--- src/rtl/ipu_pkg.sv ---
// Shared IPU capture definitions: capture FSM states and default widths.
package ipu_pkg;

  localparam int DIV_W_DEF = 4;
  localparam int CNT_W_DEF = 16;

  typedef enum logic [1:0] {
    ARM,
    IDLE,
    PASS,
    SKIP
  } state_t;

endpackage

--- src/rtl/fval_edge_detect.sv ---
// Frame-valid edge detector with optional 2-flop input synchroniser.
// Define FRAME_DECIMATOR_SYNC_EN to synchronise FVAL/LVAL/DVAL first.
module fval_edge_detect (
  input  logic iCLK,
  input  logic iRST,
  input  logic iFVAL,
  input  logic iLVAL,
  input  logic iDVAL,
  output logic fval,
  output logic lval,
  output logic dval,
  output logic sof,
  output logic eof
);

  logic fval_q;

`ifdef FRAME_DECIMATOR_SYNC_EN
  logic [2:0] sync1, sync2;

  always_ff @(posedge iCLK or posedge iRST) begin
    if (iRST) begin
      sync1 <= '0;
      sync2 <= '0;
    end else begin
      sync1 <= {iFVAL, iLVAL, iDVAL};
      sync2 <= sync1;
    end
  end

  assign {fval, lval, dval} = sync2;
`else
  assign fval = iFVAL;
  assign lval = iLVAL;
  assign dval = iDVAL;
`endif

  always_ff @(posedge iCLK or posedge iRST) begin
    if (iRST) fval_q <= 1'b0;
    else      fval_q <= fval;
  end

  assign sof = fval & ~fval_q;
  assign eof = ~fval & fval_q;

endmodule

--- src/rtl/frame_decimator.sv ---
// Frame-rate decimator: passes one sensor frame in every iDIV.
// Define FRAME_DECIMATOR_SYNC_EN for synchronised sensor strobes.
module frame_decimator
  import ipu_pkg::*;
#(
  parameter int DIV_W = DIV_W_DEF,
  parameter int CNT_W = CNT_W_DEF
) (
  input  logic             iCLK,
  input  logic             iRST,
  input  logic             iFVAL,
  input  logic             iLVAL,
  input  logic             iDVAL,
  input  logic             iEnable,
  input  logic [DIV_W-1:0] iDIV,
  output logic             oFVAL,
  output logic             oLVAL,
  output logic             oDVAL,
  output logic             oFrame_En,
  output logic             oSOF,
  output logic             oEOF,
  output logic [CNT_W-1:0] oRx_Cnt,
  output logic [CNT_W-1:0] oPass_Cnt
);

  logic fval, lval, dval, sof, eof;

  fval_edge_detect u_edge (
    .iCLK  (iCLK),
    .iRST  (iRST),
    .iFVAL (iFVAL),
    .iLVAL (iLVAL),
    .iDVAL (iDVAL),
    .fval  (fval),
    .lval  (lval),
    .dval  (dval),
    .sof   (sof),
    .eof   (eof)
  );

  state_t           state, state_nxt;
  logic [DIV_W-1:0] phase, phase_nxt, div_q;
  logic [DIV_W:0]   ph_inc;
  logic             div_chg, pass_ok, take, gate;

  always_comb begin
    div_chg   = (iDIV != div_q);
    pass_ok   = iEnable && (iDIV != '0) && ((phase == '0) || div_chg);
    ph_inc    = div_chg ? (DIV_W+1)'(1) : {1'b0, phase} + 1'b1;
    phase_nxt = phase;
    // >= rather than == keeps phase sane after a divisor shrink while disabled
    if (iEnable && (iDIV != '0))
      phase_nxt = (ph_inc >= {1'b0, iDIV}) ? '0 : ph_inc[DIV_W-1:0];
    take      = (state == IDLE) && sof;
    gate      = (state == PASS) || (take && pass_ok);
    state_nxt = state;
    unique case (state)
      ARM:  if (!fval) state_nxt = IDLE;
      IDLE: if (sof)   state_nxt = pass_ok ? PASS : SKIP;
      PASS: if (eof)   state_nxt = IDLE;
      SKIP: if (eof)   state_nxt = IDLE;
      default:         state_nxt = ARM;
    endcase
  end

  always_ff @(posedge iCLK or posedge iRST) begin
    if (iRST) state <= ARM;
    else      state <= state_nxt;
  end

  always_ff @(posedge iCLK or posedge iRST) begin
    if (iRST) begin
      phase     <= '0;
      div_q     <= '0;
      oRx_Cnt   <= '0;
      oPass_Cnt <= '0;
      oFVAL     <= 1'b0;
      oLVAL     <= 1'b0;
      oDVAL     <= 1'b0;
      oSOF      <= 1'b0;
      oEOF      <= 1'b0;
    end else begin
      if (take) begin
        oRx_Cnt <= oRx_Cnt + 1'b1;
        div_q   <= iDIV;
        phase   <= phase_nxt;
      end
      if ((state == PASS) && eof)
        oPass_Cnt <= oPass_Cnt + 1'b1;
      oFVAL <= fval & gate;
      oLVAL <= lval & gate;
      oDVAL <= dval & gate;
      oSOF  <= take & pass_ok;
      oEOF  <= (state == PASS) & eof;
    end
  end

  // PASS spans exactly the cycles where the gated oFVAL is high
  assign oFrame_En = (state == PASS);

endmodule

--- config.mk ---
export PLATFORM = ihp-sg13g2
export DESIGN_NAME = frame_decimator
export DESIGN_NICKNAME = d
export VERILOG_FILES = /design/src/rtl/ipu_pkg.sv /design/src/rtl/fval_edge_detect.sv /design/src/rtl/frame_decimator.sv
export SDC_FILE = /design/constraint.sdc
export NUM_CORES = 1
export LEC_CHECK = 0
export ABC_CLOCK_PERIOD_IN_PS = 3000
export BUFFER_PORTS_ARGS = -buffer_cell sg13g2_buf_2
export CORE_MARGIN = 17
export CORE_UTILIZATION = 45
export CTS_BUF_LIST = sg13g2_buf_8
export DETAILED_ROUTE_END_ITERATION = 16
export MAX_ROUTING_LAYER = Metal4
export PLACE_DENSITY = 0.69
export SETUP_SLACK_MARGIN = 0.02
export SYNTH_ARGS = -nofsm -noshare
export SYNTH_HDL_FRONTEND = slang
export SYNTH_HIERARCHICAL = 1
export SYNTH_SLANG_ARGS = --single-unit
--- constraint.sdc ---
create_clock -name iCLK -period 3 [get_ports iCLK]
set_input_delay 0.6 -clock iCLK [delete_from_list [all_inputs] [get_ports iCLK]]
set_output_delay 0.6 -clock iCLK [all_outputs]
set_load 0.03 [all_outputs]
**Yosys cells after proc, flatten, opt, wreduce, memory -nomap -nowiden**

Index checks and enable logic that the tools add are counted.

- $add $sub $neg: 3
- Magnitude comparators: 1
- Equal/unequal tests: 7
- Multiplexer cells: 7
- Bitwise logic cells: 9
- Reduce and logical (&&, ||, !) cells: 13

Operators by type and width:

| kind | count |
|---|---|
| 16-bit by 1-bit adder with 16-bit output (second input constant) | 2 |
| 1-bit AND | 7 |
| 2-bit two-way mux | 3 |
| 2-bit case mux with 3 select lines | 1 |
| 4-bit by 1-bit adder with 5-bit output (second input constant) | 1 |
| 5-bit by 4-bit >= comparator with 1-bit output | 1 |
| 1-bit logical AND | 5 |
| 5-bit two-way mux | 1 |
| 2-bit == test (second input constant) | 2 |
| 4-bit zero test | 1 |
| 4-bit two-way mux | 1 |
| 2-bit inequality test (second input constant) | 2 |
| 4-bit inequality test | 1 |
| 4-bit nonzero test | 1 |
| 3-bit AND reduction | 1 |
| 2-bit by 1-bit == test with 1-bit output (second input constant) | 1 |
| 2-bit zero test | 1 |
| 1-bit logical OR | 2 |
| 2-bit by 1-bit inequality test with 1-bit output (second input constant) | 1 |
| 1-bit NOT | 2 |
| 2-bit AND reduction | 1 |
| 2-bit OR reduction | 1 |
| 1-bit two-way mux | 1 |

- Register bits after elaboration: 48
- Input port bits: 10
- Output and inout port bits: 38
- Word-level logic and storage cells: 51

**Longest topological paths before layout**

Gate-level depths: netlist of the first run.

- Depth in word-level cells: 6
- Gate-level depth with buffers: 7
- Mapped depth without buffers: 6

**Hierarchy**

Netlist of the first run, hierarchy kept.

Modules (own cells, without submodules):

| module | instances | cells each | area each (um2) | sequential area each (um2) |
|---|---|---|---|---|
| frame_decimator | 1 | 204 | 3955.3 | 2302.5 |
| fval_edge_detect | 1 | 7 | 94.3 | 49.0 |

**Least setup slack after synthesis of the first run**

Ideal clock, no wire load.

- Path kind: input to register
- From: input port iFVAL
- To: register oPass_Cnt[12]
- Library setup time: 0.126 ns
- Arrival: 1.602 ns
- Data required time: 2.874 ns
- Slack: 1.272 ns
- Stages on the path: 6
- Path buffers: 0
- Cell sequence: nor2b_1 > and4_1 > nand4_1 > nor2_2 > nand4_1 > xnor2_1

- Cells in the longest elaborated chain, start to end: 3

RTL lines:

| what | line | RTL |
|---|---|---|
| from (decl) | frame_decimator.sv:11 | `input logic iFVAL,` |
| 1-bit NOT | fval_edge_detect.sv:44 | `assign eof = ~fval & fval_q;` |
| 1-bit AND | fval_edge_detect.sv:44 |  |
| 1-bit logical AND | frame_decimator.sv:88 | `if ((state == PASS) && eof)` |
| to (signal assigned) | frame_decimator.sv:89 | `oPass_Cnt <= oPass_Cnt + 1'b1;` |
| to (decl) | frame_decimator.sv:23 | `output logic [CNT_W-1:0] oPass_Cnt` |

Every way passes these cells.
A chain may end at the register's enable or synchronous reset.

**Worst setup path in the final report of the first run**

- From: input port iFVAL
- To: register oPass_Cnt[12]

- Cells in the longest elaborated chain, start to end: 3

RTL lines:

| what | line | RTL |
|---|---|---|
| 1-bit NOT | fval_edge_detect.sv:44 |  |
| 1-bit AND | fval_edge_detect.sv:44 |  |
| net eof | frame_decimator.sv:26 | `logic fval, lval, dval, sof, eof;` |
| 1-bit logical AND | frame_decimator.sv:88 |  |

The timed path passes the listed nets, and every way through them passes these cells.

==> flow_summary.toml, run 1 <==
[timing]
fin_worst_skew_ns = 0.00335
fanout_violations = 0
maxSlewHeadroom = 0.845
worst_margin_slew_ns = 0.389
tns_ns = 0
timing.final.max_slew_violations = 0
post-route-period-util = 0.604
rsz0062_at_grt = "no"
clock.fmax_mhz = 552
finalWorstPathRequiredPeriod_ns = 1.81
hold_ws_ns = 0.275
finalHoldViolations = 0
setup_viol_count_final = 0

[setup_path]
worst-path-max-fanout = 6
crit_path_buffers_inverters = 1
type_of_element_capturing_the_critical_path = "register"
timing_worst_setup_path_type = "in2reg"
cpMaxStageDelayCell = "sg13g2_nand4_1"
timing.critical_path.max_delay_family = "simple AND/OR/NAND/NOR gates"
cell_chain_critical_path = "buf_2 -> nor2b_1 -> and4_1 -> nand4_1 -> nor2_2 -> nand4_1 -> xnor2_1"
endpoint_arrival_time_on_the_critical_path_ns = 1.86
critical-path-top-cell-by-count = "sg13g2_nand4_1"
crit_path_start_kind = "primary input"
crit_required_ns = 3.05
critical-path-max-stage-delay_ns = 0.36

[clock_network]
cts_tree = "done"
cts_setup_buffers = 0
cts-resized-gates = 0
numCtsBuffers = 9
worst_skew_pair.late_latency_ns = 0.17
cts.htree.levels = 3
hold_buffers = 0
clkSinkCount = 48
cts_root_buf = "sg13g2_buf_8"
clk_path_buf_depth = 2
clkSlewWorstSetupHoldPaths_ns = 0.03

[floorplan]
io-pin-count = 48
tap-cell-count = 0
design.core.area_um2 = 8580
rows = 24
die_area_um2 = 16600
initial_utilization = 0.472
die_width_um = 129
die_y_um = 129

[detailed_routing]
detail_route.vias_per_cell = 5.65
drt_pre_antenna_iters = 4
num_vias = 1525
finalWirelength_um = 6260
drcViolationCount = 0
drt.antenna.violating_nets = 0
routed_wire_length_per_instance_um = 23.2
first_iter_violations = 90

[layout]
post_layout_utilization_of_the_core = 0.549
layout.nets = 282
multi_input_comb_area_um2 = 1580
fraction_of_layout_instances_using_a_drive_strength_above_1 = 0.222
antenna_diode_instance_count = 0
synthToLayoutAreaGrowth_pct = 16.3
filler_cell_count = 489
layout.cell_area.non_filler_um2 = 4710
finalNonFillerCells = 270
seqCellArea_um2 = 2350

[hold_path]
hold_path.class = "reg2reg"

[yosys]
synth_common_cells = "48 x sg13g2_dfrbpq_1, 30 x sg13g2_xnor2_1, 16 x sg13g2_nand2_1"
ys_dominant_reg_cell = "sg13g2_dfrbpq_1"
synthTopCellsByArea = "sg13g2_dfrbpq_1 58%, sg13g2_xnor2_1 11%, sg13g2_xor2_1 3.2%"
synth_warnings = 4
netlist_area_before_placement_um2 = 4050
number_of_nets_in_the_synthesized_netlist = 221
ys_seq_area_frac = 0.581
post_synth_inst_count = 211
post_synthesis_mean_instance_area_um2 = 19.2
synth.ff_latch_count = 48
synth_cell_type_count = 28
synth_most_common_cell = "sg13g2_dfrbpq_1"
post-synth-top-area-fraction = 0.581
synth_top_cell_by_area = "sg13g2_dfrbpq_1"

[global_route]
grt_pass1_wl_um = 10100
grt.total_usage = 0.0769
grt_antenna_before_repair = 0
global_route_congestion_overflow_total = 0
first_global_vias = 1637
grt_max_degree = 9

[pwr]
power.static_leakage_nw = 264
vdd_ir_drop_max_mv = 2.10
power-per-cell-area_nw_per_um2 = 365

[placed_design]
dpl-instance-area_um2 = 4500
dp.final_hpwl_um = 4930
routabilityCongestion = 0.574
io_buffers = 47
placed_cells_incl_taps = 261

[flow_run]
max_cap_violations = 0

[outcome]
outcome = "finished clean"
-- report_power, final --
part           switching (mW)  internal, mW
combinational           0.167         0.123
clock                   0.147         0.220
sequential             0.0577          1.01
total                   0.371          1.35
-- worst register-to-register path, stage by stage, from the launching register on --
cell	delay (ns)
sg13g2_dfrbpq_1	0.18
sg13g2_nor2b_1	0.18
sg13g2_and4_1	0.23
sg13g2_nand4_1	0.36
sg13g2_nor2_2	0.18
sg13g2_nand4_1	0.16
sg13g2_xnor2_1	0.11
-- area by class of cell --
type,instances,area share
Timing Repair Buffer,57,0.106
Multi-Input combinational cell,144,0.336
Clock buffer,9,0.0451
Sequential cell,48,0.499
Inverter,12,0.0139
-- cells in the final DEF (no fill, tap or decap), drive strengths merged, types with 2 or more instances in the layout --
cell,netlist,layout
dfrbpq,48,48
and4,2,2
xnor2,30,30
nand2b,6,6
nand3,11,11
nor4,4,4
and2,5,5
and3,3,3
nand2,16,16
nor2,9,9
xor2,9,9
nand4,7,7
or2,2,2
a22oi,3,3
or4,2,2
mux2,2,2
nor3,7,7
nor2b,6,6
buf,7,66
o21ai,10,10
a21oi,8,8
inv,12,12
-- routing by layer --
| metal | wire length, um | track usage | vias to the layer above | part of all wire |
|---|---|---|---|---|
| Metal1 | - | - | 871 | - |
| Metal2 | 3530 | 0.144 | 650 | 0.56 |
| Metal3 | 2720 | 0.0845 | 4 | 0.43 |
| Metal4 | 13 | 0 | 0 | 0.0021 |
| Metal5 | 0 | - | - | 0 |
-- worst paths after layout --
kind | startpoint | end | slack [ns] | cells after the start
max | iFVAL | oPass_Cnt[12]$_DFFE_PP0P_ | 1.19 | 7
min | oPass_Cnt[15]$_DFFE_PP0P_ | oPass_Cnt[15]$_DFFE_PP0P_ | 0.28 | 1
max reg2reg | u_edge/fval_q$_DFF_PP0_ | oPass_Cnt[12]$_DFFE_PP0P_ | 1.48 | 6
min reg2reg | oPass_Cnt[15]$_DFFE_PP0P_ | oPass_Cnt[15]$_DFFE_PP0P_ | 0.28 | 1
max in group asynchronous | iRST | oRx_Cnt[7]$_DFFE_PP0P_ | 1.69 | 4
min in group asynchronous | iRST | u_edge/fval_q$_DFF_PP0_ | 0.63 | 2
-- flip-flops by register name (all words and copies together), names as in the netlist --
register / flops
oEOF: 1
oFVAL: 1
oLVAL: 1
div_q: 4
oPass_Cnt: 16
oDVAL: 1
state: 2
oRx_Cnt: 16
oSOF: 1
phase: 4
u_edge/fval_q: 1
-- logic make-up after synthesis --
group / after synthesis / synth area share
XOR/XNOR: 39 / 0.140
AND/OR/NAND/NOR: 82 / 0.194
buffers and inverters: 19 / 0.0287
multiplexers: 2 / 0.00896
flip-flops: 48 / 0.581
AO/OA/AOI/OAI: 21 / 0.0484
-- stage by stage --
| step | setup slack [ns] | total power, mW |
|---|---|---|
| finish | 1.19 | 1.72 |
| global route | 1.08 | 1.80 |
| CTS | 1.20 | 1.74 |
| detailed placement | 1.01 | 1.37 |
| global placement | 1.04 | 1.36 |
| floorplan | 1.27 | 1.27 |
No activity file was read; power rests on OpenSTA's default activity.
==> inputs of run 2 (changes only) <==
- ABC_AREA: not set -> 1
- ABC_CLOCK_PERIOD_IN_PS: 3000 -> 1600
- PLACE_DENSITY: 0.69 -> 0.71
- clock period: 3 -> 1.6 ns (I/O delays scaled with it)
==> run 2 against run 1 <==
Compared with the run above:
- critical path depth unchanged
- sequential power is 84% higher
- count of clock-buffer cells in the layout unchanged
- synthesized cell count is 13% higher
- wire length grew 0.22%
- die area up 0.16%
- hold slack got worse by 0.00050 ns
- global-route usage about the same
==> flow_summary.toml, run 2 <==
[outcome]
outcome = "finished clean"

[yosys]
number_of_nets_in_the_synthesized_netlist = 249
synth_common_cells = "48 x sg13g2_dfrbpq_1, 39 x sg13g2_nand2_1, 31 x sg13g2_inv_1"
synth_cell_type_count = 20
ys_seq_area_frac = 0.579
post_synthesis_mean_instance_area_um2 = 17.0
fraction_of_the_mapped_netlist_area_in_compound_gates = 0.0295
synth-simple-area-share = 0.225
post-synth-top-area-fraction = 0.579
ys_dominant_reg_cell = "sg13g2_dfrbpq_1"
synth_xor_area_frac = 0.107
synth_warnings = 4
synth.area.mux_share = 0
post_synth_inst_count = 239
synth_top_cell_by_area = "sg13g2_dfrbpq_1"
netlist_area_before_placement_um2 = 4060
synth_most_common_cell = "sg13g2_dfrbpq_1"
synth.ff_latch_count = 48
main_combinational_cell_family_by_area_after_synthesis = "simple AND/OR/NAND/NOR gates"
synthTopCellsByArea = "sg13g2_dfrbpq_1 58%, sg13g2_xnor2_1 7.9%, sg13g2_nand2_1 7.0%"

[clock_network]
cts.htree.levels = 3
clkSinkCount = 48
numCtsBuffers = 9
hold_buffers = 0
worst_skew_pair.late_latency_ns = 0.17
clk_path_buf_depth = 2
clkSlewWorstSetupHoldPaths_ns = 0.03
cts_root_buf = "sg13g2_buf_8"
cts_setup_buffers = 0
cts-resized-gates = 0
cts_tree = "done"

[detailed_routing]
first_iter_violations = 64
drcViolationCount = 0
top_layer = "Metal4"
dr_wl_metal4_um = 153
routed_wire_length_per_instance_um = 20.8
routed-wl-metal3_um = 2760
drt_pre_antenna_iters = 4
metal2Wirelength_um = 3360
finalWirelength_um = 6270
detail_route.vias_per_cell = 5.40
drt.antenna.violating_nets = 0
num_vias = 1631

[placed_design]
dpl-instance-area_um2 = 4540
routabilityCongestion = 0.588
io_buffers = 47
dp.final_hpwl_um = 5040

[setup_path]
rr_worst_depth = 7
worst-path-max-fanout = 5
crit_start = "oRx_Cnt[0]$_DFFE_PP0P_"
reg2reg_slack_ns = 0.24
timing_worst_setup_path_type = "reg2reg"
endpoint_arrival_time_on_the_critical_path_ns = 1.41
crit_required_ns = 1.64
crit_path_start_kind = "register"
type_of_element_capturing_the_critical_path = "register"
crit-reg2reg-capture = "oRx_Cnt[13]$_DFFE_PP0P_"
timing.rr.start = "oRx_Cnt[0]$_DFFE_PP0P_"

[global_route]
global_route_congestion_overflow_total = 0
grt_max_degree = 9
grt_antenna_before_repair = 0
grt_pass1_wl_um = 10100
grt.total_usage = 0.0765
first_global_vias = 1719

[timing]
fanout_violations = 0
clock.fmax_mhz = 733
maxSlewHeadroom = 0.910
rsz0062_at_grt = "no"
worst_margin_slew_ns = 0.225
post-route-period-util = 0.852
finalHoldViolations = 0
timing.final.max_slew_violations = 0
setup_viol_count_final = 0
tns_ns = 0
finalWorstPathRequiredPeriod_ns = 1.36
fin_worst_skew_ns = 0.00203

[floorplan]
io-pin-count = 48
die_area_um2 = 16600
design.core.area_um2 = 8580
initial_utilization = 0.473
rows = 24
tap-cell-count = 0
die_y_um = 129
die_width_um = 129

[layout]
post_layout_utilization_of_the_core = 0.554
layout.cell_area.non_filler_um2 = 4750
filler_cell_count = 482
layout.nets = 314
layout_top_registers = "oPass_Cnt x16, oRx_Cnt x16"
antenna_diode_instance_count = 0
synthToLayoutAreaGrowth_pct = 17.0
most-common-layout-cells = "48 x sg13g2_dfrbpq_1, 48 x sg13g2_buf_2, 39 x sg13g2_nand2_1"
fraction_of_layout_instances_using_a_drive_strength_above_1 = 0.232

[hold_path]
whs_endpoint = "u_edge/fval_q$_DFF_PP0_"
hold_path.class = "in2reg"
hold_start = "iFVAL"
number_of_instances_on_the_worst_hold_path = 1

[pwr]
vdd_ir_drop_max_mv = 6.49
power-per-cell-area_nw_per_um2 = 655
power.static_leakage_nw = 263

[flow_run]
max_cap_violations = 0
[run 2: final cells by class]
cell class | count | area [um^2] | share of cell area
inverters | 34 | 194 | 0.0409
repair buffers | 60 | 523 | 0.110
flip-flops and latches | 48 | 2350 | 0.495
multi-input cells | 151 | 1470 | 0.309
clock buffers | 9 | 212 | 0.0447
[run 2: through the flow]
stage	hold WS, ns	std cells	setup WS, ns	power [mW]
finish	0.275	302	0.237	3.11
global route	0.270	302	0.0721	3.24
CTS	0.271	302	0.230	3.14
detailed placement	0.273	293	0.181	2.45
global placement	0.269	293	0.209	2.44
floorplan	0.271	239	0.251	2.28
[run 2: worst max-delay path by stage]
stage / endpoint / slack (ns) / cells after the start
after global routing: oRx_Cnt[13]$_DFFE_PP0P_ / 0.07 / 7
after global placement: phase[0]$_DFFE_PP0P_ / 0.21 / 11
after floorplan: div_q[0]$_DFFE_PP0P_ / 0.25 / 1
final: oRx_Cnt[13]$_DFFE_PP0P_ / 0.24 / 7
after detailed placement: phase[0]$_DFFE_PP0P_ / 0.18 / 11
after CTS: oPass_Cnt[15]$_DFFE_PP0P_ / 0.23 / 8
[run 2: kinds of logic (layout without fill, tap and decap cells)]
family | after synthesis | count (layout)
simple gates | 108 | 108
flops | 48 | 48
buf+inv | 40 | 103
xor+xnor | 30 | 30
compound gates | 13 | 13
[run 2: power breakdown]
group | internal, mW | switching [mW]
clock network | 0.413 | 0.276
logic | 0.173 | 0.296
registers | 1.85 | 0.0991
total | 2.44 | 0.672
[run 2: critical path, stage by stage (launching register included)]
cell	delay, ns
sg13g2_dfrbpq_1	0.24
sg13g2_nand3_1	0.15
sg13g2_nor3_2	0.14
sg13g2_nand4_1	0.22
sg13g2_nor3_2	0.18
sg13g2_nand2_1	0.11
sg13g2_nor2_1	0.09
sg13g2_xor2_1	0.12
[run 2: routing by layer]
metal,vias up,track usage
Metal5,-,-
Metal4,0,0.00172
Metal3,18,0.0887
Metal2,698,0.135
Metal1,915,-
